Note: the PDK is modified. The flow below ran on ASAP7 with modified .lib files, in which the cells' delays, pin capacitances and power were randomly rescaled. The results are therefore not those of the original ASAP7. The other PDK files (.lef, .gds, wire RC) are unchanged.

File: src/rtl/switch_allocator_pkg.sv
// Shared allocator/NoC definitions: flit IDs, default sizes, FSM encodings
// and an index-width helper used for select and pointer fields.
package switch_allocator_pkg;

  localparam int unsigned NOC_DATA_W = 32;
  localparam int unsigned NOC_IN_N   = 5;
  localparam int unsigned NOC_OUT_M  = 5;

  typedef enum logic [1:0] {
    FLIT_HEAD      = 2'b00,
    FLIT_BODY      = 2'b01,
    FLIT_TAIL      = 2'b10,
    FLIT_HEAD_TAIL = 2'b11
  } flit_id_e;

  typedef enum logic {
    ALLOC_IDLE   = 1'b0,
    ALLOC_LOCKED = 1'b1
  } alloc_state_e;

  // Index width that never collapses to zero bits for a single-entry range.
  function automatic int unsigned idx_w(input int unsigned n);
    return (n > 1) ? $clog2(n) : 1;
  endfunction

endpackage

File: src/rtl/rr_arbiter.sv
// Combinational round-robin arbiter: grants the first requester at or after
// ptr_i, scanning upward with wrap. Pointer storage lives in the caller.
//   req_i     : request vector
//   ptr_i     : highest-priority index for this cycle
//   gnt_o     : one-hot grant
//   gnt_idx_o : index of the granted requester
//   any_o     : at least one request present
module rr_arbiter
  import switch_allocator_pkg::*;
#(
  parameter  int unsigned N     = 5,
  localparam int unsigned PTR_W = idx_w(N)
) (
  input  logic [N-1:0]     req_i,
  input  logic [PTR_W-1:0] ptr_i,
  output logic [N-1:0]     gnt_o,
  output logic [PTR_W-1:0] gnt_idx_o,
  output logic             any_o
);

  int unsigned     start_idx;
  int unsigned     sum;
  logic [PTR_W-1:0] idx;

  // Rotating priority scan; an out-of-range pointer behaves as 0.
  always_comb begin
    gnt_o     = '0;
    gnt_idx_o = '0;
    any_o     = 1'b0;
    start_idx = (32'(ptr_i) < N) ? 32'(ptr_i) : 32'd0;
    sum       = 0;
    idx       = '0;
    for (int unsigned k = 0; k < N; k++) begin
      sum = start_idx + k;
      if (sum >= N) sum = sum - N;
      idx = PTR_W'(sum);
      if (!any_o && req_i[idx]) begin
        any_o      = 1'b1;
        gnt_o[idx] = 1'b1;
        gnt_idx_o  = idx;
      end
    end
  end

endmodule

File: src/rtl/switch_allocator.sv
// Packet-level switch allocator for an IN_N x OUT_M crossbar. Each output runs
// a round-robin arbiter and stays locked to the winning input from head to tail.
// Optional per-output stall watchdog: define SWITCH_ALLOC_WDOG_EN.
//   clk_i, rst_ni : clock, async active-low reset
//   in_valid_i    : input i has a flit at its buffer head
//   in_tail_i     : that flit ends its packet
//   in_dst_i      : destination output per input, DST_W bits each
//   in_ready_o    : flit of input i consumed this cycle
//   out_ready_i   : output channel j accepts a flit
//   out_valid_o   : output channel j carries a valid flit
//   sel_o         : crossbar select, field j = owning input of output j
//   wdog_err_o    : one-cycle stall-timeout pulse (watchdog build only)
module switch_allocator
  import switch_allocator_pkg::*;
#(
  parameter int unsigned IN_N        = NOC_IN_N,
  parameter int unsigned OUT_M       = NOC_OUT_M,
  parameter int unsigned DST_W       = idx_w(OUT_M),
  parameter int unsigned SEL_W       = idx_w(IN_N),
  parameter int unsigned WDOG_CYCLES = 16
) (
  input  logic                    clk_i,
  input  logic                    rst_ni,
  input  logic [IN_N-1:0]         in_valid_i,
  input  logic [IN_N-1:0]         in_tail_i,
  input  logic [IN_N*DST_W-1:0]   in_dst_i,
  output logic [IN_N-1:0]         in_ready_o,
  input  logic [OUT_M-1:0]        out_ready_i,
  output logic [OUT_M-1:0]        out_valid_o,
  output logic [OUT_M*SEL_W-1:0]  sel_o
`ifdef SWITCH_ALLOC_WDOG_EN
  ,
  output logic [OUT_M-1:0]        wdog_err_o
`endif
);

  // Elaboration-time parameter sanity.
  if (SEL_W != idx_w(IN_N)) begin : g_bad_sel_w
    $error("SEL_W must equal the arbiter index width");
  end
  if (WDOG_CYCLES < 1) begin : g_bad_wdog
    $error("WDOG_CYCLES must be at least 1");
  end

  alloc_state_e state_q [OUT_M];
  alloc_state_e state_d [OUT_M];

  logic [OUT_M-1:0][SEL_W-1:0] owner_q, owner_d;
  logic [OUT_M-1:0][SEL_W-1:0] rr_ptr_q, rr_ptr_d;
  logic [OUT_M-1:0][SEL_W-1:0] gnt_idx;
  logic [OUT_M-1:0][IN_N-1:0]  req;
  logic [OUT_M-1:0][IN_N-1:0]  gnt_unused;  // one-hot form not needed; index drives owner
  logic [OUT_M-1:0]            gnt_any;
  logic [OUT_M-1:0]            xfer;
  logic [IN_N-1:0]             owns;

`ifdef SWITCH_ALLOC_WDOG_EN
  localparam int unsigned CNT_W = $clog2(WDOG_CYCLES + 1);
  logic [OUT_M-1:0][CNT_W-1:0] stall_cnt_q, stall_cnt_d;
  logic [OUT_M-1:0]            wdog_hit;
`endif

  // Requests: an input that already owns an output asks for nothing, and an
  // out-of-range destination matches no output.
  always_comb begin
    owns = '0;
    req  = '0;
    for (int unsigned j = 0; j < OUT_M; j++) begin
      if (state_q[j] == ALLOC_LOCKED) owns[owner_q[j]] = 1'b1;
    end
    for (int unsigned j = 0; j < OUT_M; j++) begin
      for (int unsigned i = 0; i < IN_N; i++) begin
        req[j][i] = in_valid_i[i] && !owns[i] &&
                    (in_dst_i[i*DST_W +: DST_W] == DST_W'(j));
      end
    end
  end

  for (genvar j = 0; j < OUT_M; j++) begin : g_arb
    rr_arbiter #(.N(IN_N)) u_arb (
      .req_i     (req[j]),
      .ptr_i     (rr_ptr_q[j]),
      .gnt_o     (gnt_unused[j]),
      .gnt_idx_o (gnt_idx[j]),
      .any_o     (gnt_any[j])
    );
  end

  // State register.
  always_ff @(posedge clk_i or negedge rst_ni) begin
    if (!rst_ni) begin
      for (int unsigned j = 0; j < OUT_M; j++) state_q[j] <= ALLOC_IDLE;
      owner_q  <= '0;
      rr_ptr_q <= '0;
`ifdef SWITCH_ALLOC_WDOG_EN
      stall_cnt_q <= '0;
`endif
    end else begin
      state_q  <= state_d;
      owner_q  <= owner_d;
      rr_ptr_q <= rr_ptr_d;
`ifdef SWITCH_ALLOC_WDOG_EN
      stall_cnt_q <= stall_cnt_d;
`endif
    end
  end

  // Next-state: grant from IDLE, release on tail transfer (or watchdog).
  always_comb begin
    state_d  = state_q;
    owner_d  = owner_q;
    rr_ptr_d = rr_ptr_q;
`ifdef SWITCH_ALLOC_WDOG_EN
    stall_cnt_d = '0;
`endif
    for (int unsigned j = 0; j < OUT_M; j++) begin
      case (state_q[j])
        ALLOC_IDLE: begin
          if (gnt_any[j]) begin
            state_d[j]  = ALLOC_LOCKED;
            owner_d[j]  = gnt_idx[j];
            rr_ptr_d[j] = (gnt_idx[j] == SEL_W'(IN_N - 1)) ? '0 : gnt_idx[j] + SEL_W'(1);
          end
        end
        ALLOC_LOCKED: begin
          if (xfer[j] && in_tail_i[owner_q[j]]) state_d[j] = ALLOC_IDLE;
`ifdef SWITCH_ALLOC_WDOG_EN
          if (wdog_hit[j]) state_d[j] = ALLOC_IDLE;
          if (!xfer[j] && !wdog_hit[j]) stall_cnt_d[j] = stall_cnt_q[j] + CNT_W'(1);
`endif
        end
        default: state_d[j] = ALLOC_IDLE;
      endcase
    end
  end

  // Outputs: handshake follows the owner directly while locked.
  always_comb begin
    out_valid_o = '0;
    in_ready_o  = '0;
    xfer        = '0;
`ifdef SWITCH_ALLOC_WDOG_EN
    wdog_hit    = '0;
`endif
    for (int unsigned j = 0; j < OUT_M; j++) begin
      if (state_q[j] == ALLOC_LOCKED) begin
        out_valid_o[j] = in_valid_i[owner_q[j]];
        xfer[j]        = out_valid_o[j] && out_ready_i[j];
        if (xfer[j]) in_ready_o[owner_q[j]] = 1'b1;
`ifdef SWITCH_ALLOC_WDOG_EN
        wdog_hit[j] = !xfer[j] && (stall_cnt_q[j] == CNT_W'(WDOG_CYCLES - 1));
`endif
      end
    end
  end

  // Select holds its last owner while idle; valid is low then.
  assign sel_o = owner_q;

`ifdef SWITCH_ALLOC_WDOG_EN
  assign wdog_err_o = wdog_hit;
`endif

endmodule
File: config.mk
export PLATFORM = asap7
export DESIGN_NAME = switch_allocator
export DESIGN_NICKNAME = d
export VERILOG_FILES = /design/src/rtl/switch_allocator_pkg.sv /design/src/rtl/rr_arbiter.sv /design/src/rtl/switch_allocator.sv
export SDC_FILE = /design/constraint.sdc
export NUM_CORES = 1
export LEC_CHECK = 0
export BUFFER_PORTS_ARGS = -buffer_cell BUFx4_ASAP7_75t_R
export CAP_MARGIN = 20
export CELL_PAD_IN_SITES_DETAIL_PLACEMENT = 0
export CELL_PAD_IN_SITES_GLOBAL_PLACEMENT = 1
export CORE_MARGIN = 2
export CORE_UTILIZATION = 48
export CORNER = TC
export CTS_CLUSTER_SIZE = 12
export DETAILED_ROUTE_END_ITERATION = 6
export PLACE_DENSITY_LB_ADDON = 0.1
export SLEW_MARGIN = 20
export SYNTH_ARGS = -nofsm -noshare
export SYNTH_HDL_FRONTEND = slang
export SYNTH_SLANG_ARGS = --single-unit
export TC_NLDM_LIB_FILES = /design/modified/asap7sc7p5t_AO_RVT_TT_nldm_211120.lib /design/modified/asap7sc7p5t_INVBUF_RVT_TT_nldm_220122.lib /design/modified/asap7sc7p5t_OA_RVT_TT_nldm_211120.lib /design/modified/asap7sc7p5t_SIMPLE_RVT_TT_nldm_211120.lib /design/modified/asap7sc7p5t_SEQ_RVT_TT_nldm_220123.lib
File: constraint.sdc
# times in ps, capacitances in fF
create_clock -name clk_i -period 460 [get_ports clk_i]
set_input_delay 23 -clock clk_i [delete_from_list [all_inputs] [get_ports clk_i]]
set_output_delay 23 -clock clk_i [all_outputs]
set_load 1 [all_outputs]
File: asap7_excerpts/config.mk
# Some lines of asap7/config.mk
# A value set with ?= is a default, which the design's own settings replace.
export DONT_USE_CELLS          = *x1p*_ASAP7* *xp*_ASAP7*
export DONT_USE_CELLS          += SDF* ICG*
export MIN_ROUTING_LAYER       ?= M2
export MIN_CLK_ROUTING_LAYER   ?= M4
export MAX_ROUTING_LAYER       ?= M7
File: asap7_excerpts/tech.lef
# Some lines of asap7/lef/asap7_tech_1x_201209.lef
LAYER M1
  TYPE ROUTING ;
  DIRECTION VERTICAL ;
  PITCH 0.036 ;
  WIDTH 0.018 ;
END M1
LAYER M2
  TYPE ROUTING ;
  DIRECTION HORIZONTAL ;
  WIDTH 0.018 ;
  PITCH 0.045 0.036 ;
END M2
LAYER M3
  TYPE ROUTING ;
  DIRECTION VERTICAL ;
  PITCH 0.036 ;
  WIDTH 0.018 ;
END M3
LAYER M4
  TYPE ROUTING ;
  DIRECTION HORIZONTAL ;
  PITCH 0.048 ;
  WIDTH 0.024 ;
END M4
LAYER M5
  TYPE ROUTING ;
  DIRECTION VERTICAL ;
  PITCH 0.048 ;
  WIDTH 0.024 ;
END M5
LAYER M6
  TYPE ROUTING ;
  DIRECTION HORIZONTAL ;
  PITCH 0.064 ;
  WIDTH 0.032 ;
END M6
LAYER M7
  TYPE ROUTING ;
  DIRECTION VERTICAL ;
  PITCH 0.064 ;
  WIDTH 0.032 ;
  TYPE ROUTING ;
  DIRECTION VERTICAL ;
END M7
# Some lines of asap7/lef/asap7sc7p5t_28_R_1x_220121a.lef
SITE asap7sc7p5t
  CLASS CORE ;
  SIZE 0.054 BY 0.270 ;
END asap7sc7p5t
File: asap7_excerpts/setRC.tcl
# Some lines of asap7/setRC.tcl
# Resistance in kohm and capacitance in fF, per um of wire. Final timing uses extracted values instead.
set_layer_rc -layer M2 -resistance 4.62311E-02 -capacitance 1.84542E-01
set_layer_rc -layer M3 -resistance 3.63251E-02 -capacitance 1.53955E-01
set_layer_rc -layer M4 -resistance 2.03083E-02 -capacitance 1.89434E-01
set_layer_rc -layer M5 -resistance 1.93005E-02 -capacitance 1.71593E-01
set_layer_rc -layer M6 -resistance 1.18619E-02 -capacitance 1.76146E-01
set_layer_rc -layer M7 -resistance 1.25311E-02 -capacitance 1.47030E-01
set_wire_rc -signal -resistance 3.23151E-02 -capacitance 1.73323E-01
set_wire_rc -clock -resistance 5.13971E-02 -capacitance 1.44549E-01
File: asap7_excerpts/modified/cells.lib
/* Modified .lib (not the original ASAP7 values) */
/* Excerpt of the modified library that the flow read. It holds, for a selection of cell families,
   the type with the most total area after synthesis of the first run. It also covers part of the
   worst setup path after synthesis of the first run. Some of that path's arcs have their delay
   table, with only the index points near the path's slews and loads. Of an arc's conditions, only
   those that set its delay on the path are kept. Further tables are examples, with their first few
   index points only. All files have the units and conditions of the first. Everything else is left
   out. */
/* /design/modified/asap7sc7p5t_AO_RVT_TT_nldm_211120.lib (modified) */
library (asap7sc7p5t_AO_RVT_TT_nldm_211120) {
  delay_model : table_lookup;
  capacitive_load_unit (1,ff);
  leakage_power_unit : "1pW";
  time_unit : "1ps";
  voltage_unit : "1V";
  nom_voltage : 0.7;
  lu_table_template (delay_template_7x7_x1) {
    variable_1 : input_net_transition;
    variable_2 : total_output_net_capacitance;
  }
  cell (AO21x1_ASAP7_75t_R) {
    area : 0.08748;
    leakage_power () {
      value : 235.386;
    }
    pin (Y) {
      direction : output;
      function : "(A1 * A2) + (B)";
    }
    pin (A1) {
      direction : input;
      capacitance : 0.550465;
      rise_capacitance : 0.550465;
      fall_capacitance : 0.542004;
    }
    pin (A2) {
      direction : input;
      capacitance : 0.56432;
      rise_capacitance : 0.56432;
      fall_capacitance : 0.563914;
    }
    pin (B) {
      direction : input;
      capacitance : 0.56503;
      rise_capacitance : 0.558865;
      fall_capacitance : 0.56503;
    }
  }
  cell (AO221x1_ASAP7_75t_R) {
    area : 0.1458;
    pin (Y) {
      direction : output;
      function : "(A1 * A2) + (B1 * B2) + (C)";
      timing () {
        related_pin : "C";
        timing_sense : positive_unate;
        timing_type : combinational;
        when : "(A1 * !A2 * B1 * !B2)";
        cell_fall (delay_template_7x7_x1) {
          index_1 ("10, 20");
          index_2 ("0.72, 1.44");
          values ( \
            "22.3193, 24.9464", \
            "24.1131, 26.7522" \
          );
        }
      }
    }
    pin (A1) {
      direction : input;
      capacitance : 0.467191;
      rise_capacitance : 0.460272;
      fall_capacitance : 0.467191;
    }
    pin (A2) {
      direction : input;
      capacitance : 0.43323;
      rise_capacitance : 0.431038;
      fall_capacitance : 0.43323;
    }
    pin (B1) {
      direction : input;
      capacitance : 0.512658;
      rise_capacitance : 0.512469;
      fall_capacitance : 0.512658;
    }
    pin (B2) {
      direction : input;
      capacitance : 0.480104;
      rise_capacitance : 0.480104;
      fall_capacitance : 0.474611;
    }
    pin (C) {
      direction : input;
      capacitance : 0.476841;
      rise_capacitance : 0.470499;
      fall_capacitance : 0.476841;
    }
  }
}
/* /design/modified/asap7sc7p5t_INVBUF_RVT_TT_nldm_220122.lib (modified) */
library (asap7sc7p5t_INVBUF_RVT_TT_nldm_211120) {
  lu_table_template (delay_template_7x7_x1) {
    variable_1 : input_net_transition;
    variable_2 : total_output_net_capacitance;
  }
  cell (BUFx2_ASAP7_75t_R) {
    area : 0.0729;
    leakage_power () {
      value : 281.038;
    }
    pin (Y) {
      direction : output;
      function : "A";
    }
    pin (A) {
      direction : input;
      capacitance : 0.502222;
      rise_capacitance : 0.502222;
      fall_capacitance : 0.502176;
    }
  }
  cell (BUFx6f_ASAP7_75t_R) {
    area : 0.1458;
    pin (Y) {
      direction : output;
      function : "A";
      timing () {
        related_pin : "A";
        timing_sense : positive_unate;
        timing_type : combinational;
        cell_fall (delay_template_7x7_x1) {
          index_1 ("10, 20, 40");
          index_2 ("2.88, 5.76, 11.52");
          values ( \
            "18.2164, 20.5343, 24.4147", \
            "21.8982, 24.1833, 28.0641", \
            "28.0919, 30.4904, 34.506" \
          );
        }
      }
    }
    pin (A) {
      direction : input;
      capacitance : 1.1307;
      rise_capacitance : 1.12959;
      fall_capacitance : 1.1307;
    }
  }
  cell (INVx1_ASAP7_75t_R) {
    area : 0.04374;
    leakage_power () {
      value : 76.7382;
    }
    pin (Y) {
      direction : output;
      function : "!A";
      timing () {
        related_pin : "A";
        timing_sense : negative_unate;
        timing_type : combinational;
        cell_rise (delay_template_7x7_x1) {
          index_1 ("5, 10");
          index_2 ("0.72, 1.44");
          values ( \
            "5.31851, 7.57776", \
            "6.69851, 8.94424" \
          );
        }
      }
    }
    pin (A) {
      direction : input;
      capacitance : 0.508341;
      rise_capacitance : 0.508341;
      fall_capacitance : 0.508111;
    }
  }
}
/* /design/modified/asap7sc7p5t_OA_RVT_TT_nldm_211120.lib (modified) */
library (asap7sc7p5t_OA_RVT_TT_nldm_211120) {
  lu_table_template (delay_template_7x7_x1) {
    variable_1 : input_net_transition;
    variable_2 : total_output_net_capacitance;
  }
  cell (OA21x2_ASAP7_75t_R) {
    area : 0.10206;
    leakage_power () {
      value : 337.862;
    }
    pin (Y) {
      direction : output;
      function : "(A1 * B) + (A2 * B)";
      timing () {
        related_pin : "A2";
        timing_sense : positive_unate;
        timing_type : combinational;
        cell_rise (delay_template_7x7_x1) {
          index_1 ("5, 10, 20");
          index_2 ("1.44, 2.88");
          values ( \
            "22.7425, 26.819", \
            "24.3744, 28.4523", \
            "27.8405, 31.9557" \
          );
        }
      }
    }
    pin (A1) {
      direction : input;
      capacitance : 0.427107;
      rise_capacitance : 0.421302;
      fall_capacitance : 0.427107;
    }
    pin (A2) {
      direction : input;
      capacitance : 0.450366;
      rise_capacitance : 0.449621;
      fall_capacitance : 0.450366;
    }
    pin (B) {
      direction : input;
      capacitance : 0.440944;
      rise_capacitance : 0.440944;
      fall_capacitance : 0.435135;
    }
  }
}
/* /design/modified/asap7sc7p5t_SIMPLE_RVT_TT_nldm_211120.lib (modified) */
library (asap7sc7p5t_SIMPLE_RVT_TT_nldm_211120) {
  lu_table_template (delay_template_7x7_x1) {
    variable_1 : input_net_transition;
    variable_2 : total_output_net_capacitance;
  }
  power_lut_template (power_template_7x7_x1) {
    variable_1 : input_transition_time;
    variable_2 : total_output_net_capacitance;
  }
  cell (AND3x1_ASAP7_75t_R) {
    area : 0.08748;
    leakage_power () {
      value : 211.596;
    }
    pin (Y) {
      direction : output;
      function : "(A * B * C)";
      timing () {
        related_pin : "B";
        timing_sense : positive_unate;
        timing_type : combinational;
        cell_fall (delay_template_7x7_x1) {
          index_1 ("5, 10, 20");
          index_2 ("0.72, 1.44");
          values ( \
            "10.7458, 12.7165", \
            "12.1065, 14.0854", \
            "14.6211, 16.6045" \
          );
        }
      }
      internal_power () {
        related_pin : "C";
        rise_power (power_template_7x7_x1) {
          index_1 ("5, 10, 20");
          index_2 ("0.72, 1.44, 2.88");
          values ( \
            "0.108649, 0.113389, 0.118483", \
            "0.105076, 0.109599, 0.114723", \
            "0.0998092, 0.103912, 0.106458" \
          );
        }
      }
    }
    pin (A) {
      direction : input;
      capacitance : 0.589755;
      rise_capacitance : 0.589102;
      fall_capacitance : 0.589755;
    }
    pin (B) {
      direction : input;
      capacitance : 0.553015;
      rise_capacitance : 0.553015;
      fall_capacitance : 0.541101;
    }
    pin (C) {
      direction : input;
      capacitance : 0.55229;
      rise_capacitance : 0.55229;
      fall_capacitance : 0.539277;
    }
  }
  cell (NAND2x1_ASAP7_75t_R) {
    area : 0.08748;
    leakage_power () {
      value : 133.204;
    }
    pin (Y) {
      direction : output;
      function : "(!A) + (!B)";
      timing () {
        related_pin : "A";
        timing_sense : negative_unate;
        timing_type : combinational;
        cell_rise (delay_template_7x7_x1) {
          index_1 ("5, 10");
          index_2 ("0.72, 1.44, 2.88");
          values ( \
            "7.78283, 10.006, 14.3421", \
            "9.06937, 11.3655, 15.6871" \
          );
        }
      }
      internal_power () {
        related_pin : "B";
        rise_power (power_template_7x7_x1) {
          index_1 ("5, 10, 20");
          index_2 ("0.72, 1.44, 2.88");
          values ( \
            "0.197773, 0.20564, 0.212012", \
            "0.189992, 0.196156, 0.203286", \
            "0.182295, 0.186985, 0.19409" \
          );
        }
      }
    }
    pin (A) {
      direction : input;
      capacitance : 0.910968;
      rise_capacitance : 0.910968;
      fall_capacitance : 0.877653;
    }
    pin (B) {
      direction : input;
      capacitance : 0.911105;
      rise_capacitance : 0.909736;
      fall_capacitance : 0.911105;
    }
  }
  cell (NOR2x1_ASAP7_75t_R) {
    area : 0.08748;
    leakage_power () {
      value : 104.22;
    }
    pin (Y) {
      direction : output;
      function : "(!A * !B)";
      timing () {
        related_pin : "A";
        timing_sense : negative_unate;
        timing_type : combinational;
        cell_rise (delay_template_7x7_x1) {
          index_1 ("5, 10, 20");
          index_2 ("0.72, 1.44");
          values ( \
            "8.64141, 11.2537", \
            "10.0414, 12.6743", \
            "12.2642, 15.1939" \
          );
        }
      }
    }
    pin (A) {
      direction : input;
      capacitance : 0.700952;
      rise_capacitance : 0.67462;
      fall_capacitance : 0.700952;
    }
    pin (B) {
      direction : input;
      capacitance : 0.712026;
      rise_capacitance : 0.712026;
      fall_capacitance : 0.710297;
    }
  }
  cell (OR3x1_ASAP7_75t_R) {
    area : 0.08748;
    leakage_power () {
      value : 154.107;
    }
    pin (Y) {
      direction : output;
      function : "(A) + (B) + (C)";
    }
    pin (A) {
      direction : input;
      capacitance : 0.408141;
      rise_capacitance : 0.408141;
      fall_capacitance : 0.406694;
    }
    pin (B) {
      direction : input;
      capacitance : 0.381613;
      rise_capacitance : 0.373803;
      fall_capacitance : 0.381613;
    }
    pin (C) {
      direction : input;
      capacitance : 0.38181;
      rise_capacitance : 0.373271;
      fall_capacitance : 0.38181;
    }
  }
  cell (OR4x1_ASAP7_75t_R) {
    area : 0.10206;
    pin (Y) {
      direction : output;
      function : "(A) + (B) + (C) + (D)";
      timing () {
        related_pin : "B";
        timing_sense : positive_unate;
        timing_type : combinational;
        cell_fall (delay_template_7x7_x1) {
          index_1 ("20, 40, 80");
          index_2 ("2.88, 5.76");
          values ( \
            "45.3067, 55.6893", \
            "49.694, 60.0651", \
            "56.8602, 67.5218" \
          );
        }
      }
    }
    pin (A) {
      direction : input;
      capacitance : 0.411361;
      rise_capacitance : 0.411361;
      fall_capacitance : 0.408824;
    }
    pin (B) {
      direction : input;
      capacitance : 0.38078;
      rise_capacitance : 0.373341;
      fall_capacitance : 0.38078;
    }
    pin (C) {
      direction : input;
      capacitance : 0.377966;
      rise_capacitance : 0.37055;
      fall_capacitance : 0.377966;
    }
    pin (D) {
      direction : input;
      capacitance : 0.39139;
      rise_capacitance : 0.382806;
      fall_capacitance : 0.39139;
    }
  }
  cell (TIEHIx1_ASAP7_75t_R) {
    area : 0.04374;
    leakage_power () {
      value : 2.26223;
    }
    pin (H) {
      direction : output;
      function : "1";
    }
  }
  cell (XOR2x2_ASAP7_75t_R) {
    area : 0.16038;
    leakage_power () {
      value : 301.512;
    }
    pin (Y) {
      direction : output;
      function : "(A * !B) + (!A * B)";
      timing () {
        related_pin : "A";
        timing_sense : negative_unate;
        timing_type : combinational;
        when : "B";
        cell_rise (delay_template_7x7_x1) {
          index_1 ("5, 10, 20");
          index_2 ("1.44, 2.88");
          values ( \
            "26.3764, 29.502", \
            "27.7144, 30.8345", \
            "30.3844, 33.4711" \
          );
        }
      }
    }
    pin (A) {
      direction : input;
      capacitance : 0.764295;
      rise_capacitance : 0.696492;
      fall_capacitance : 0.764295;
    }
    pin (B) {
      direction : input;
      capacitance : 0.806786;
      rise_capacitance : 0.806786;
      fall_capacitance : 0.8004;
    }
  }
}
/* /design/modified/asap7sc7p5t_SEQ_RVT_TT_nldm_220123.lib (modified) */
library (asap7sc7p5t_SEQ_RVT_TT_nldm_220123) {
  lu_table_template (delay_template_7x7) {
    variable_1 : input_net_transition;
    variable_2 : total_output_net_capacitance;
  }
  power_lut_template (passive_power_template_7x1) {
    variable_1 : input_transition_time;
  }
  cell (DFFASRHQNx1_ASAP7_75t_R) {
    area : 0.37908;
    leakage_power () {
      value : 504.971;
    }
    pin (QN) {
      direction : output;
      function : "IQN";
      timing () {
        related_pin : "CLK";
        timing_sense : non_unate;
        timing_type : rising_edge;
        cell_fall (delay_template_7x7) {
          index_1 ("5, 10");
          index_2 ("1.44, 2.88, 5.76");
          values ( \
            "45.3437, 52.4286, 62.9033", \
            "46.6892, 53.7774, 64.2521" \
          );
        }
      }
    }
    pin (CLK) {
      direction : input;
      capacitance : 0.337916;
      rise_capacitance : 0.337916;
      fall_capacitance : 0.3366;
      internal_power () {
        when : "(!D * !RESETN * !SETN * !QN)";
        rise_power (passive_power_template_7x1) {
          index_1 ("5, 10");
          values ( \
            "0.256333, 0.253544" \
          );
        }
      }
    }
    pin (D) {
      direction : input;
      capacitance : 0.410026;
      rise_capacitance : 0.410026;
      fall_capacitance : 0.407891;
    }
    pin (RESETN) {
      direction : input;
      capacitance : 0.540047;
      rise_capacitance : 0.540047;
      fall_capacitance : 0.538247;
    }
    pin (SETN) {
      direction : input;
      capacitance : 0.787999;
      rise_capacitance : 0.786385;
      fall_capacitance : 0.787999;
    }
    ff (IQN,IQNN) {
      clear : "!SETN";
      clocked_on : "CLK";
      next_state : "!D";
      preset : "!RESETN";
    }
  }
}
Results with the modified .lib:
# Yosys cells after proc, flatten, opt, wreduce, memory -nomap -nowiden
# Cells that the tools add are included.
# word_totals
register_bits	35
output_inout_bits	25
wordCells	473
# classes
addsub	50
order_cmp	65
n_eq_ne	25
muxes	205
n_bitwise	13
n_reduce_logical	100
# op_table
op	count
32-bit by 3-bit >= comparator with 1-bit output, second input constant	25
3-bit 2-to-1 mux	60
3-bit by 4-bit less-than comparator with 1-bit output, second input constant	30
1-bit binary-select mux with 3-bit select	35
1-bit 2-to-1 mux	85
5-bit 2-to-1 mux	15
3-bit subtractor, second input constant	25
1-bit logical AND	65
3-bit by 2-bit adder with 4-bit output, second input constant	10
5-bit bitwise OR	8
3-bit by 2-bit equality test with 1-bit output, second input constant	10
3-bit equality test, second input constant	10
1-bit logical NOT	25
3-bit by 1-bit adder with 4-bit output, second input constant	5
3-bit by 3-bit adder with 4-bit output, second input constant	5
3-bit by 1-bit adder with 3-bit output, second input constant	5
1-bit demux with 3-bit select	5
3-bit by 1-bit equality test with 1-bit output, second input constant	5
3-bit by 1-bit >= comparator with 1-bit output, second input constant	5
3-bit logical NOT	5
3-bit less-than comparator, second input constant	5
1-bit case mux with 2 select lines	5
2-bit AND reduction	5
1-bit inverter	5

# Longest topological paths before layout
# Gate-level depths: netlist of the first run.
# depth
ltp_word	33
ltp_mapped	14

# Hierarchy
# A second synthesis of the first run with hierarchy kept.
# hier_totals
hier_cells	983
hier_area_um2	105.865
# modules_own_cells
module	instances	cells_each	area_each_um2	seq_area_each_um2
rr_arbiter at g_arb[0].u_arb ...	4	120	12.568	0.000
switch_allocator	1	390	44.338	13.268
rr_arbiter at g_arb[4].u_arb	1	113	11.256	0.000

# Worst setup path after synthesis of the first run
# OpenSTA, ideal clock, no wires.
# synth_path
path_kind	reg2reg
start	reg owner_q (netlist bit sel_o[1])
end	reg rr_ptr_q[10] (netlist bit)
arrival_time_ps	379.4
path_slack_ps	65.9
path_stages_with_launch	13
period_less_slack_ps	394.1
cell_sequence	DFFASRHQNx1 > BUFx2 > OR4x1 > AND5x1 > AND3x1 > OR4x1 > OA21x2 > BUFx6f > OA211x2 > AO221x1 > AO221x1 > XOR2x2 > OA21x2
# synth_between
elab_chain_cells	33
elab_cells_between_ends	61
cone_classes	1 x add/sub; 2 x order compare; 1 x eq/ne; 28 x mux; 4 x bitwise; 25 x reduce/logical
# synth_rtl
item	line_no	text
start: declaration	switch_allocator.sv:48	logic [OUT_M-1:0][SEL_W-1:0] owner_q, owner_d;
start signal: assignment	switch_allocator.sv:100	owner_q <= owner_d;
3-bit by 4-bit less-than comparator with 1-bit output (implied by the code) or 3-bit by 1-bit >= comparator with 1-bit output (tied branches)	switch_allocator.sv:69	if (state_q[j] == ALLOC_LOCKED) owns[owner_q[j]] = 1'b1;
1-bit logical AND (implied by the code)	switch_allocator.sv:69	
1-bit 2-to-1 mux (implied by the code)	switch_allocator.sv:69	
1-bit demux with 3-bit select (*)	switch_allocator.sv:69	
5-bit 2-to-1 mux (*)	switch_allocator.sv:69	
5-bit bitwise OR (no source line)	--	
5-bit 2-to-1 mux (*)	switch_allocator.sv:69	
5-bit bitwise OR (no source line)	--	
(+17 left out)	--	
1-bit logical NOT	rr_arbiter.sv:37	if (!any_o && req_i[idx]) begin
1-bit logical AND	rr_arbiter.sv:37	
1-bit 2-to-1 mux	rr_arbiter.sv:37	
1-bit logical NOT	rr_arbiter.sv:37	
1-bit logical AND	rr_arbiter.sv:37	
3-bit 2-to-1 mux	rr_arbiter.sv:37	
3-bit by 1-bit adder with 3-bit output or 3-bit equality test (tied branches)	switch_allocator.sv:122	rr_ptr_d[j] = (gnt_idx[j] == SEL_W'(IN_N - 1)) ? '0 : gnt_idx[j] + SEL_W'(1);
3-bit 2-to-1 mux	switch_allocator.sv:122	
end signal: assignment	switch_allocator.sv:101	rr_ptr_q <= rr_ptr_d;
end: declaration	switch_allocator.sv:49	logic [OUT_M-1:0][SEL_W-1:0] rr_ptr_q, rr_ptr_d;
# Mark *: on every way between the ends. The rest lies on a longest branch, timed or not. The select of a mux whose other input is x is not followed.
# A chain may end at the register's enable or synchronous reset.

# Worst setup path in the final report of the first run
# layout_path
start	reg owner_q (netlist bit sel_o[2])
end	reg rr_ptr_q[10] (netlist bit)
# Same word-level chain as after synthesis.

# Use of the excerpt's cells after synthesis of the first run
# synth_cell_usage
cell	count	area_um2
DFFASRHQNx1	35	13.268
AND3x1	97	8.486
NAND2x1	62	5.424
AO21x1	58	5.074
OA21x2	45	4.593
OR3x1	39	3.412
NOR2x1	35	3.062
BUFx2	35	2.552
OR4x1	24	2.449
INVx1	54	2.362
AO221x1	13	1.895
XOR2x2	8	1.283
BUFx6f	8	1.166
TIEHIx1	1	0.044
types not in the excerpt (34)	308	34.642
total	822	89.711

# Cell delays on the worst setup path before layout of the first run
# OpenSTA, ideal clock, no wires.
# synth_launch
path_kind	reg2reg
launch_clk_at_ps	0.0
# synth_arcs
cell	arc	edge_in_out	input_transition_ps	load_fF	arc_delay_ps
DFFASRHQNx1	CLK -> QN	rise -> fall	0.0	2.45	49.0
BUFx2	A -> Y	fall -> fall	27.3	5.17	34.4
OR4x1	B -> Y	fall -> fall	22.7	2.96	46.2
AND5x1	D -> Y	fall -> fall	27.6	1.61	24.5
AND3x1	B -> Y	fall -> fall	11.2	0.38	11.5
OR4x1	C -> Y	fall -> fall	4.7	0.45	32.3
OA21x2	A2 -> Y	fall -> fall	11.4	1.13	27.5
BUFx6f	A -> Y	fall -> fall	11.5	5.31	20.7
OA211x2	C -> Y	fall -> fall	11.1	0.48	40.3
AO221x1	C -> Y	fall -> fall	13.6	0.51	22.2
AO221x1	B1 -> Y	fall -> fall	7.9	1.76	23.7
XOR2x2	A -> Y	fall -> rise	13.9	0.45	26.6
OA21x2	A2 -> Y	rise -> rise	7.0	0.41	20.5
# synth_path_end
arrival_time_ps	379.4
t_required_ps	445.3
path_slack_ps	65.9

Results with the modified .lib:
==> results.json, run 1 <==
{
  "nFillCells": 1068,
  "p_total_mw": 1.49,
  "crit_chain": "INVx3 -> OR4x1 -> AND5x1 -> AND3x1 -> OR4x1 -> OA21x2 -> OA211x2 -> AO221x1 -> AO221x1 -> XOR2x2 -> OA21x2",
  "synth-seq-cells": 35,
  "min_to": "state_q[4]$_DFF_PN0_",
  "numCtsBuffers": 5,
  "hp-class": "primary input to flop",
  "r2r.worst_path.cells": 11,
  "avgSynthCellArea_um2": 0.109,
  "period_minus_slack_ps": 423,
  "cp_slowest_stage_delay_ps": 75,
  "rrSetupSlack_ps": 37,
  "grt.total_usage_pct": 9.23,
  "die_area_um2": 312,
  "synth-seq-area-share_pct": 14.8,
  "irDropWorstVdd_mv": 2.95,
  "diodes": 0,
  "drt.antenna.violating_nets": 0,
  "final_nets": 906,
  "cp_top_family": "compound AO/OA/AOI/OAI gates",
  "fmax_mhz": 2370,
  "worst_setup_path_start_kind": "flop",
  "synth_ff_type": "DFFASRHQNx1",
  "place_area_um2": 95.6,
  "gp_congestion": 0.607,
  "r2r_end": "rr_ptr_q[10]$_DFFE_PN0P_",
  "hold_path_depth": 3,
  "run_status": "complete, no violations",
  "yosys_warnings": 1,
  "async_flop_share_pct": 100,
  "fp.coreArea_um2": 184,
  "cts_tree": "done",
  "relSlewSlack_pct": 69.0,
  "drv_slew": 0,
  "clk_latency_ps": 57,
  "drive_above_1_share_pct": 31.5,
  "routed_wl_um": 2510,
  "grt_first_pass_wirelength_um": 3850,
  "io_buffers": 56,
  "post_drt_via_cell_ratio": 8.65,
  "initial_core_util_pct": 48.8,
  "finalCritPeriodShare_pct": 91.9,
  "yosysUniqueCellTypes": 48,
  "grt_max_degree": 30,
  "path_buf_inv": 1,
  "die_y_um": 17.7,
  "wl_m2_um": 1010,
  "r2r_start": "sel_o[2]$_DFFE_PN0P_",
  "power_density_nw_per_um2": 15400,
  "crit_slowest_cell": "DFFASRHQNx1",
  "pwr-share-clk_pct": 3.2,
  "grt_setup_unrepaired": "no",
  "routedWlPerCell_um": 2.58,
  "finalHoldViolations": 0,
  "skew_ps": 3.70,
  "worstMarginPinSlew_ps": 99.1,
  "htreeDepth": 2,
  "root_buffer": "BUFx4",
  "dr_wl_m3_um": 1210,
  "drt_pass1_iterations": 4,
  "setup_violations": 0,
  "drt_first_iter_violations": 269,
  "min_from": "out_ready_i[0]",
  "post-dp-hpwl_um": 2000,
  "vias": 8435,
  "p_int_mw": 0.744,
  "grt_pass1_vias": 7202,
  "maxCapViolations": 0,
  "cts.sinks": 35,
  "worst_ep_arrival_time_ps": 467,
  "cts.path.max_buffers": 2,
  "row_count": 50,
  "syn2layout_area_growth_pct": 7.65,
  "pwr-share-seq_pct": 17.3,
  "wl_m4_um": 253,
  "pwr-share-comb_pct": 79.5,
  "ios": 57,
  "power_leakage_nw": 148,
  "path_clk_slew_ps": 21,
  "overflow": 0,
  "path_max_fanout": 10,
  "route.detailed.drc": 0,
  "worstSetupEndpointType": "flop",
  "synth_area_um2": 89.7,
  "cp_data_required_time_ps": 504,
  "fp.dieW_um": 17.7,
  "setup_tns_ps": 0,
  "swShare_pct": 50.0,
  "p_switching_mw": 0.743,
  "design_area_um2": 96.6,
  "synth_cells": 822,
  "path_class": "flop to flop"
}
-- layout make-up --
cell class,count,area (um2),share of cell area [%]
Multi-Input combinational cell,670,68.8,71.2
Sequential cell,35,13.3,13.7
Timing Repair Buffer,62,6.20,6.42
Inverter,65,3.12,3.23
Tap cell,100,2.92,3.02
Tie cell,35,1.53,1.59
Clock buffer,5,0.510,0.528
Clock inverter,3,0.233,0.242
-- tightest hold or removal path, cell delays in order --
cell and delay (ps):
BUFx4 20, AND3x1 18, OAI21x1 9
-- layout by cell type, fill, tap and decap left out, types with 6 or more instances in the layout --
master,count
XOR2x2,8
AND3x1,97
AO21x1,58
INVx2,6
OAI21x1,19
NAND2x1,62
AOI22x1,9
OR4x1,24
OAI22x1,9
OA21x2,45
AND5x1,17
OR5x1,10
DFFASRHQNx1,35
AND2x2,91
OR2x2,18
AO221x1,13
AO22x1,16
TIEHIx1,35
AO32x1,24
OA211x2,13
AND4x1,18
INVx1,54
OR3x1,39
BUFx4,61
AOI21x1,8
NOR2x1,35
-- Yosys cell counts (4+ instances only) --
cell type | n | area, um2
OA211x2 | 13 | 1.52
AOI21x1 | 8 | 0.933
AND3x1 | 97 | 8.49
NAND2x1 | 62 | 5.42
AO21x1 | 58 | 5.07
AOI22x1 | 9 | 1.31
OA21x2 | 45 | 4.59
AND4x1 | 18 | 1.84
BUFx6f | 8 | 1.17
AO32x1 | 24 | 2.80
INVx1 | 54 | 2.36
OR3x1 | 39 | 3.41
OAI21x1 | 19 | 2.22
OR4x1 | 24 | 2.45
OR5x1 | 10 | 1.17
AND2x2 | 91 | 7.96
NAND3x1 | 5 | 0.802
NOR3x1 | 5 | 0.802
AOI211x1 | 4 | 0.700
AO221x1 | 13 | 1.90
AO22x1 | 16 | 2.10
DFFASRHQNx1 | 35 | 13.3
BUFx2 | 35 | 2.55
XOR2x2 | 8 | 1.28
INVx2 | 5 | 0.292
AND5x1 | 17 | 1.98
NOR2x1 | 35 | 3.06
OAI22x1 | 9 | 1.31
OR2x2 | 18 | 1.57
BUFx3 | 6 | 0.525
INVx3 | 5 | 0.365
-- cells by family (layout without fill, tap and decap cells) --
| family | after synthesis | count (layout) | synth area share, % |
|---|---|---|---|
| AND/OR/NAND/NOR | 425 | 425 | 44.1 |
| AO/OA/AOI/OAI | 234 | 234 | 30.6 |
| buffers and inverters | 116 | 135 | 8.47 |
| flip-flops | 35 | 35 | 14.8 |
| XOR/XNOR | 11 | 11 | 1.98 |
| other | 1 | 35 | 0.0488 |
-- per-stage QoR --
step	utilization, %	std cells	setup slack, ps	hold WS [ps]
global placement	52.0	964	49.8	45.6
finish	52.6	975	37.3	1.52
global route	52.6	975	29.1	0.390
detailed placement	52.0	964	46.0	46.2
CTS	52.6	975	44.0	1.11
floorplan	-	856	65.9	6.49
-- power groups by stage --
stage	Clock [mW]	Combinational (mW)	Sequential, mW
6_report	0.0473	1.18	0.257
4_1_cts	0.0472	1.17	0.255
3_5_place_dp	0	1.17	0.257
2_1_floorplan	0	1.11	0.176
5_1_grt	0.0505	1.23	0.263
3_3_place_gp	0	1.16	0.256
-- worst max path at each step --
stage / from / endpoint / slack [ps] / depth (start not counted)
final: sel_o[2]$_DFFE_PN0P_ / rr_ptr_q[10]$_DFFE_PN0P_ / 37 / 11
after global routing: sel_o[12]$_DFFE_PN0P_ / rr_ptr_q[10]$_DFFE_PN0P_ / 29 / 11
after CTS: sel_o[8]$_DFFE_PN0P_ / sel_o[1]$_DFFE_PN0P_ / 44 / 11
after detailed placement: sel_o[12]$_DFFE_PN0P_ / rr_ptr_q[10]$_DFFE_PN0P_ / 46 / 11
after global placement: sel_o[2]$_DFFE_PN0P_ / rr_ptr_q[10]$_DFFE_PN0P_ / 50 / 11
after floorplan: sel_o[1]$_DFFE_PN0P_ / rr_ptr_q[10]$_DFFE_PN0P_ / 66 / 12
-- per-layer routing --
metal  track usage [%]  part of all wire, %  up-vias
M1                   -                    -     3122
M2                22.9                   40     4656
M3                18.6                   48      625
M4                1.52                   10       32
M5                1.37                  1.5        0
M6                   0                    0        0
M7                   0                    0        -
-- registers in the layout, indices dropped and copies added, names as in the netlist --
name      count
state_q       5
sel_o        15
rr_ptr_q     15
-- timing repair --
action                    CTS  global route
hold buffers                3             0
hold endpoints to repair   35             0
gates resized for setup     0             0
setup buffers               0             0
Power figures use the tool's default switching activity.
==> run 2, diff against run 1 <==
--- a/config.mk
+++ b/config.mk
@@ -5,7 +5,7 @@
 export SDC_FILE = /design/constraint.sdc
 export NUM_CORES = 1
 export LEC_CHECK = 0
-export BUFFER_PORTS_ARGS = -buffer_cell BUFx4_ASAP7_75t_R
+export BUFFER_PORTS_ARGS = -buffer_cell BUFx3_ASAP7_75t_R
 export CAP_MARGIN = 20
 export CELL_PAD_IN_SITES_DETAIL_PLACEMENT = 0
 export CELL_PAD_IN_SITES_GLOBAL_PLACEMENT = 1
==> constraint.sdc (replaced) <==
# times in ps, capacitances in fF
create_clock -name clk_i -period 400 [get_ports clk_i]
set_input_delay 20 -clock clk_i [delete_from_list [all_inputs] [get_ports clk_i]]
set_output_delay 20 -clock clk_i [all_outputs]
set_load 1 [all_outputs]
Results with the modified .lib:
==> run 2 against run 1 <==
Via count rose by 2.7%. Worst hold slack improved by 1.4 ps. Sequential power barely moved. Clock-buffer cell count did not move. Cell count rose by 4.8%. Clock power rose by 14%. Critical path type unchanged. Highest routed layer unchanged.
==> results.json, run 2 (synthesis gave the netlist of run 1 again) <==
{
  "routedWlPerCell_um": 2.54,
  "final_nets": 953,
  "worstSetupEndpointType": "flop",
  "grt.total_usage_pct": 9.36,
  "irDropWorstVdd_mv": 3.56,
  "diodes": 0,
  "fp.dieW_um": 17.7,
  "layout_commonest_cell": "BUFx3",
  "io_buffers": 56,
  "pwr-share-seq_pct": 14.4,
  "multi_input_area_um2": 68.8,
  "finalHoldViolations": 0,
  "post-dp-hpwl_um": 2090,
  "die_area_um2": 312,
  "drt_first_iter_violations": 233,
  "r2r.worst_path.cells": 11,
  "htreeDepth": 2,
  "power_leakage_nw": 157,
  "mostFrequentLayoutCells": "BUFx3 (102), AND3x1 (97), AND2x2 (91)",
  "overflow": 0,
  "r2r_start": "sel_o[10]$_DFFE_PN0P_",
  "gp_congestion": 0.606,
  "register_area_um2": 13.3,
  "path_max_fanout": 9,
  "cts.sinks": 35,
  "root_buffer": "BUFx4",
  "timing.final.ws_setup_ps": 7.64,
  "crit_start": "sel_o[10]$_DFFE_PN0P_",
  "drv_slew": 0,
  "skew_ps": 3.21,
  "syn2layout_area_growth_pct": 11.4,
  "route.detailed.drc": 0,
  "clk_latency_ps": 57,
  "die_y_um": 17.7,
  "grt_pass1_vias": 7337,
  "hp-class": "primary input to flop",
  "cp_data_required_time_ps": 445,
  "maxCapViolations": 0,
  "worstMarginPinSlew_ps": 95.2,
  "p_total_mw": 1.79,
  "drt.antenna.violating_nets": 0,
  "setup_violations": 0,
  "grt_first_pass_wirelength_um": 3910,
  "run_status": "complete, no violations",
  "row_count": 50,
  "fmax_mhz": 2550,
  "endpoint": "rr_ptr_q[10]$_DFFE_PN0P_",
  "drt_pass1_iterations": 4,
  "rrSetupSlack_ps": 8,
  "post_drt_via_cell_ratio": 8.47,
  "finalCritPeriodShare_pct": 98.1,
  "grt_setup_unrepaired": "no",
  "routed_wl_um": 2590,
  "r2r_end": "rr_ptr_q[10]$_DFFE_PN0P_",
  "swShare_pct": 49.2,
  "numCtsBuffers": 5,
  "relSlewSlack_pct": 70.3,
  "worst_setup_path_start_kind": "flop",
  "worst_ep_arrival_time_ps": 437,
  "cts.path.max_buffers": 2,
  "vias": 8659,
  "ios": 57,
  "whs_ps": 2.89,
  "p_switching_mw": 0.882,
  "drive_above_1_share_pct": 35.1,
  "path_clk_slew_ps": 21,
  "path_class": "flop to flop",
  "cts_tree": "done",
  "pwr-share-clk_pct": 3.0,
  "setup_tns_ps": 0,
  "initial_core_util_pct": 48.8,
  "pwr-share-comb_pct": 82.6,
  "grt_max_degree": 25,
  "preCtsSetupSlack_ps": 4.63,
  "nFillCells": 1091,
  "period_minus_slack_ps": 392,
  "p_int_mw": 0.911,
  "power_density_nw_per_um2": 17900,
  "fp.coreArea_um2": 184
}
==> run 2: worst min path at each step <==
stage	from	end	slack (ps)	cells after the start
CTS	out_ready_i[1]	state_q[3]$_DFF_PN0_	0.6	3
detailed placement	rst_ni	rr_ptr_q[1]$_DFFE_PN0P_	41	1
global route	out_ready_i[4]	state_q[0]$_DFF_PN0_	1	4
global placement	rst_ni	rr_ptr_q[1]$_DFFE_PN0P_	41	1
finish	out_ready_i[4]	state_q[0]$_DFF_PN0_	3	4
floorplan	rst_ni	rr_ptr_q[0]$_DFFE_PN0P_	3	0
==> run 2: repair_timing <==
item / in CTS / in global routing
setup buffers: 0 / 4
hold buffers: 5 / 1
gates resized for setup: 0 / 1
endpoints found under the hold margin: 36 / 1
setup endpoints to repair: 0 / 5
==> run 2: final cells by class <==
class                   count  share of cell area [%]
multi-input cells         670                    68.9
flip-flops and latches     35                    13.3
repair buffers            109                    9.52
inverters                  65                    3.12
well taps                 100                    2.92
tie cells                  35                    1.53
clock buffers               5                   0.511
clock inverters             3                   0.234
==> run 2: critical path, cell delays in order (launching register included) <==
cell and delay, ps:
DFFASRHQNx1 65, NAND2x1 12, OA33x2 51, AND5x2 32, AND3x1 15, OR4x1 34, OA21x2 29, OA211x2 42
AO221x1 23, AO221x1 26, XOR2x2 28, OA21x2 21
==> run 2: power groups by stage <==
| stage | sequential, mW | clock (mW) | combinational, mW |
|---|---|---|---|
| final | 0.258 | 0.0541 | 1.48 |
| after floorplan | 0.202 | 0 | 1.28 |
| after detailed placement | 0.261 | 0 | 1.45 |
| after CTS | 0.258 | 0.0546 | 1.46 |
| after global placement | 0.259 | 0 | 1.44 |
| after global routing | 0.264 | 0.0578 | 1.54 |
==> run 2: stage by stage <==
step	instance area, um2	utilization [%]	instances
after floorplan	91.2	-	856
after global placement	98.4	53.5	1004
after detailed placement	98.4	53.5	1004
after CTS	99.5	54.1	1017
after global routing	99.9	54.4	1022
final	99.9	54.4	1022
==> run 2: routing by layer <==
layer | GRT usage (%) | wire length [um] | up-vias
M6 | 0 | 0 | 0
M1 | - | - | 3216
M5 | 1.34 | 35 | 0
M7 | 0 | 0 | -
M3 | 18.9 | 1250 | 685
M4 | 1.41 | 298 | 39
M2 | 23.3 | 1010 | 4719
==> run 3, diff against run 2 <==
--- a/config.mk
+++ b/config.mk
@@ -14,9 +14,12 @@
 export CORNER = TC
 export CTS_CLUSTER_SIZE = 12
 export DETAILED_ROUTE_END_ITERATION = 6
+export GPL_ROUTABILITY_DRIVEN = 0
 export PLACE_DENSITY_LB_ADDON = 0.1
 export SLEW_MARGIN = 20
 export SYNTH_ARGS = -nofsm -noshare
 export SYNTH_HDL_FRONTEND = slang
+export SYNTH_HIERARCHICAL = 1
+export SYNTH_MINIMUM_KEEP_SIZE = 0
 export SYNTH_SLANG_ARGS = --single-unit
 export TC_NLDM_LIB_FILES = /design/modified/asap7sc7p5t_AO_RVT_TT_nldm_211120.lib /design/modified/asap7sc7p5t_INVBUF_RVT_TT_nldm_220122.lib /design/modified/asap7sc7p5t_OA_RVT_TT_nldm_211120.lib /design/modified/asap7sc7p5t_SIMPLE_RVT_TT_nldm_211120.lib /design/modified/asap7sc7p5t_SEQ_RVT_TT_nldm_220123.lib
Results with the modified .lib:
==> run 3 against run 2 <==
Clock-buffer cell count did not move. Core utilization increased by 3.2 points. The run now ends with setup timing unresolved. Sequential power shrank 23%. Global-route usage decreased by 0.15 points. Design area rose by 11%. Die area increased by 4.2%. Wire length shrank 1.5%.
==> results.json, run 3 <==
{
  "drt.antenna.violating_nets": 0,
  "io_buffers": 56,
  "worst_setup_path_start_kind": "flop",
  "cp_data_required_time_ps": 443,
  "die_y_um": 18.0,
  "wl_m2_um": 945,
  "drt_first_iter_violations": 235,
  "cp_top_family": "compound AO/OA/AOI/OAI gates",
  "p_int_mw": 1.13,
  "post-dp-hpwl_um": 2070,
  "drv_slew": 0,
  "post-place-cells": 1118,
  "routedWlPerCell_um": 2.25,
  "setup_violations": 28,
  "power_density_nw_per_um2": 19000,
  "path_clk_slew_ps": 23,
  "failed_checks": "setup timing",
  "ios": 57,
  "grt_setup_unrepaired": "yes",
  "worstMarginPinSlew_ps": 137,
  "path_buf_inv": 2,
  "initial_core_util_pct": 49.3,
  "dr_wl_m3_um": 1280,
  "period_minus_slack_ps": 452,
  "layout_commonest_cell": "BUFx3",
  "mostFrequentLayoutCells": "BUFx3 (185), AO21x1 (86), AND3x1 (84)",
  "run_status": "complete, but fails checks",
  "finalCritPeriodShare_pct": 113,
  "drt_pass1_iterations": 4,
  "utilization_pct": 57.6,
  "clk_latency_ps": 58,
  "final_nets": 1064,
  "p_switching_mw": 0.968,
  "crit_slowest_cell": "DFFASRHQNx1",
  "fp.dieW_um": 18.0,
  "irDropWorstVdd_mv": 4.17,
  "worst_ep_arrival_time_ps": 496,
  "finalHoldViolations": 0,
  "hp-class": "primary input to flop",
  "fp.coreArea_um2": 192,
  "cts_tree": "done",
  "root_buffer": "BUFx4",
  "post_drt_via_cell_ratio": 7.89,
  "cts.path.max_buffers": 2,
  "path_class": "flop to flop",
  "pwr-share-seq_pct": 9.4,
  "worstSetupEndpointType": "flop",
  "overflow": 0,
  "relSlewSlack_pct": 57.3,
  "crit_chain": "BUFx3 -> BUFx6f -> AND3x1 -> AOI22x1 -> AND2x2 -> AND2x2 -> AND3x2 -> NAND2x1 -> OA211x2 -> AOI221x1 -> AOI21x1 -> AND4x2 -> OA211x2 -> OR5x1 -> XOR2x2 -> AO21x1 -> OA21x2",
  "wl_m4_um": 270,
  "htreeDepth": 2,
  "grt_first_pass_wirelength_um": 4030,
  "synth_area_um2": 94.6,
  "skew_ps": 4.15,
  "fin_cells": 1135,
  "grt.total_usage_pct": 9.21,
  "routed_wl_um": 2550,
  "numCtsBuffers": 5,
  "route.detailed.drc": 0,
  "diodes": 0,
  "fmax_mhz": 2210,
  "power_leakage_nw": 194,
  "swShare_pct": 46.1,
  "nFillCells": 1131,
  "die_area_um2": 325,
  "syn2layout_area_growth_pct": 16.9,
  "grt_pass1_vias": 8175,
  "cts.sinks": 35,
  "register_area_um2": 13.3,
  "pwr-share-comb_pct": 88.0,
  "multi_input_area_um2": 70.0,
  "vias": 8952,
  "cp_slowest_stage_delay_ps": 50,
  "avgSynthCellArea_um2": 0.109,
  "yosys_warnings": 37,
  "p_total_mw": 2.10,
  "grt_max_degree": 36,
  "preCtsSetupSlack_ps": -46.5,
  "row_count": 51,
  "timing.final.ws_setup_ps": -52.4,
  "synth_cells": 871,
  "maxCapViolations": 0,
  "path_max_fanout": 6,
  "drive_above_1_share_pct": 44.3,
  "pwr-share-clk_pct": 2.6
}
==> run 3: worst reg2reg max path: stages, from the launching register on <==
cell         delay, ps
DFFASRHQNx1         50
BUFx3               25
BUFx6f              18
AND3x1              15
AOI22x1             13
AND2x2              19
AND2x2              19
AND3x2              29
NAND2x1              8
OA211x2             42
AOI221x1            17
AOI21x1             15
AND4x2              18
OA211x2             37
OR5x1               47
XOR2x2              31
AO21x1              13
OA21x2              21
==> run 3: per-layer routing <==
metal  vias up  part of all wire, %  GRT usage (%)
M6           0                0.039              0
M4          56                   11           1.78
M5           2                  2.0           1.56
M1        3455                    -              -
M3         603                   50           19.6
M7           -                    0              0
M2        4836                   37           21.4
==> run 3: power by group through the flow <==
stage	clock, mW	sequential [mW]	combinational [mW]
final	0.0541	0.198	1.85
after global routing	0.0576	0.201	1.93
after CTS	0.0544	0.198	1.83
after detailed placement	0	0.200	1.81
after global placement	0	0.200	1.79
after floorplan	0	0.196	1.56
==> run 3: path summary, 6_finish.rpt <==
path | from | endpoint | slack, ps | depth (start not counted)
max | sel_o[14]$_DFFE_PN0P_ | rr_ptr_q[11]$_DFFE_PN0P_ | -52 | 17
min | out_ready_i[2] | state_q[2]$_DFF_PN0_ | 3 | 4
max reg2reg | sel_o[14]$_DFFE_PN0P_ | rr_ptr_q[11]$_DFFE_PN0P_ | -52 | 17
min reg2reg | rr_ptr_q[14]$_DFFE_PN0P_ | rr_ptr_q[14]$_DFFE_PN0P_ | 57 | 2
max in group asynchronous | rst_ni | rr_ptr_q[4]$_DFFE_PN0P_ | 349 | 3
min in group asynchronous | rst_ni | rr_ptr_q[9]$_DFFE_PN0P_ | 18 | 3
==> run 3: repair_timing <==
item | 4_1_cts | 5_1_grt
pin swaps | 5 | 12
endpoints found under the hold margin | 36 | 0
endpoints found under the setup margin | 30 | 33
resized for setup | 8 | 6
hold buffers | 3 | 0
setup buffers | 2 | 4
==> run 3: final cells by class <==
| cell class | count | share of cell area [%] |
|---|---|---|
| Clock buffer | 5 | 0.462 |
| Inverter | 101 | 4.33 |
| Clock inverter | 3 | 0.211 |
| Tie cell | 35 | 1.38 |
| Multi-Input combinational cell | 660 | 63.3 |
| Timing Repair Buffer | 194 | 15.6 |
| Tap cell | 102 | 2.69 |
| Sequential cell | 35 | 12.0 |
==> run 3: metrics by stage <==
stage	instance area (um2)	setup TNS, ps	hold WS (ps)
finish	111	-761	3.04
global route	111	-1102	0.203
CTS	110	-695	0.988
detailed placement	109	-723	40.6
global placement	109	-614	40.5
floorplan	97.1	-566	3.49
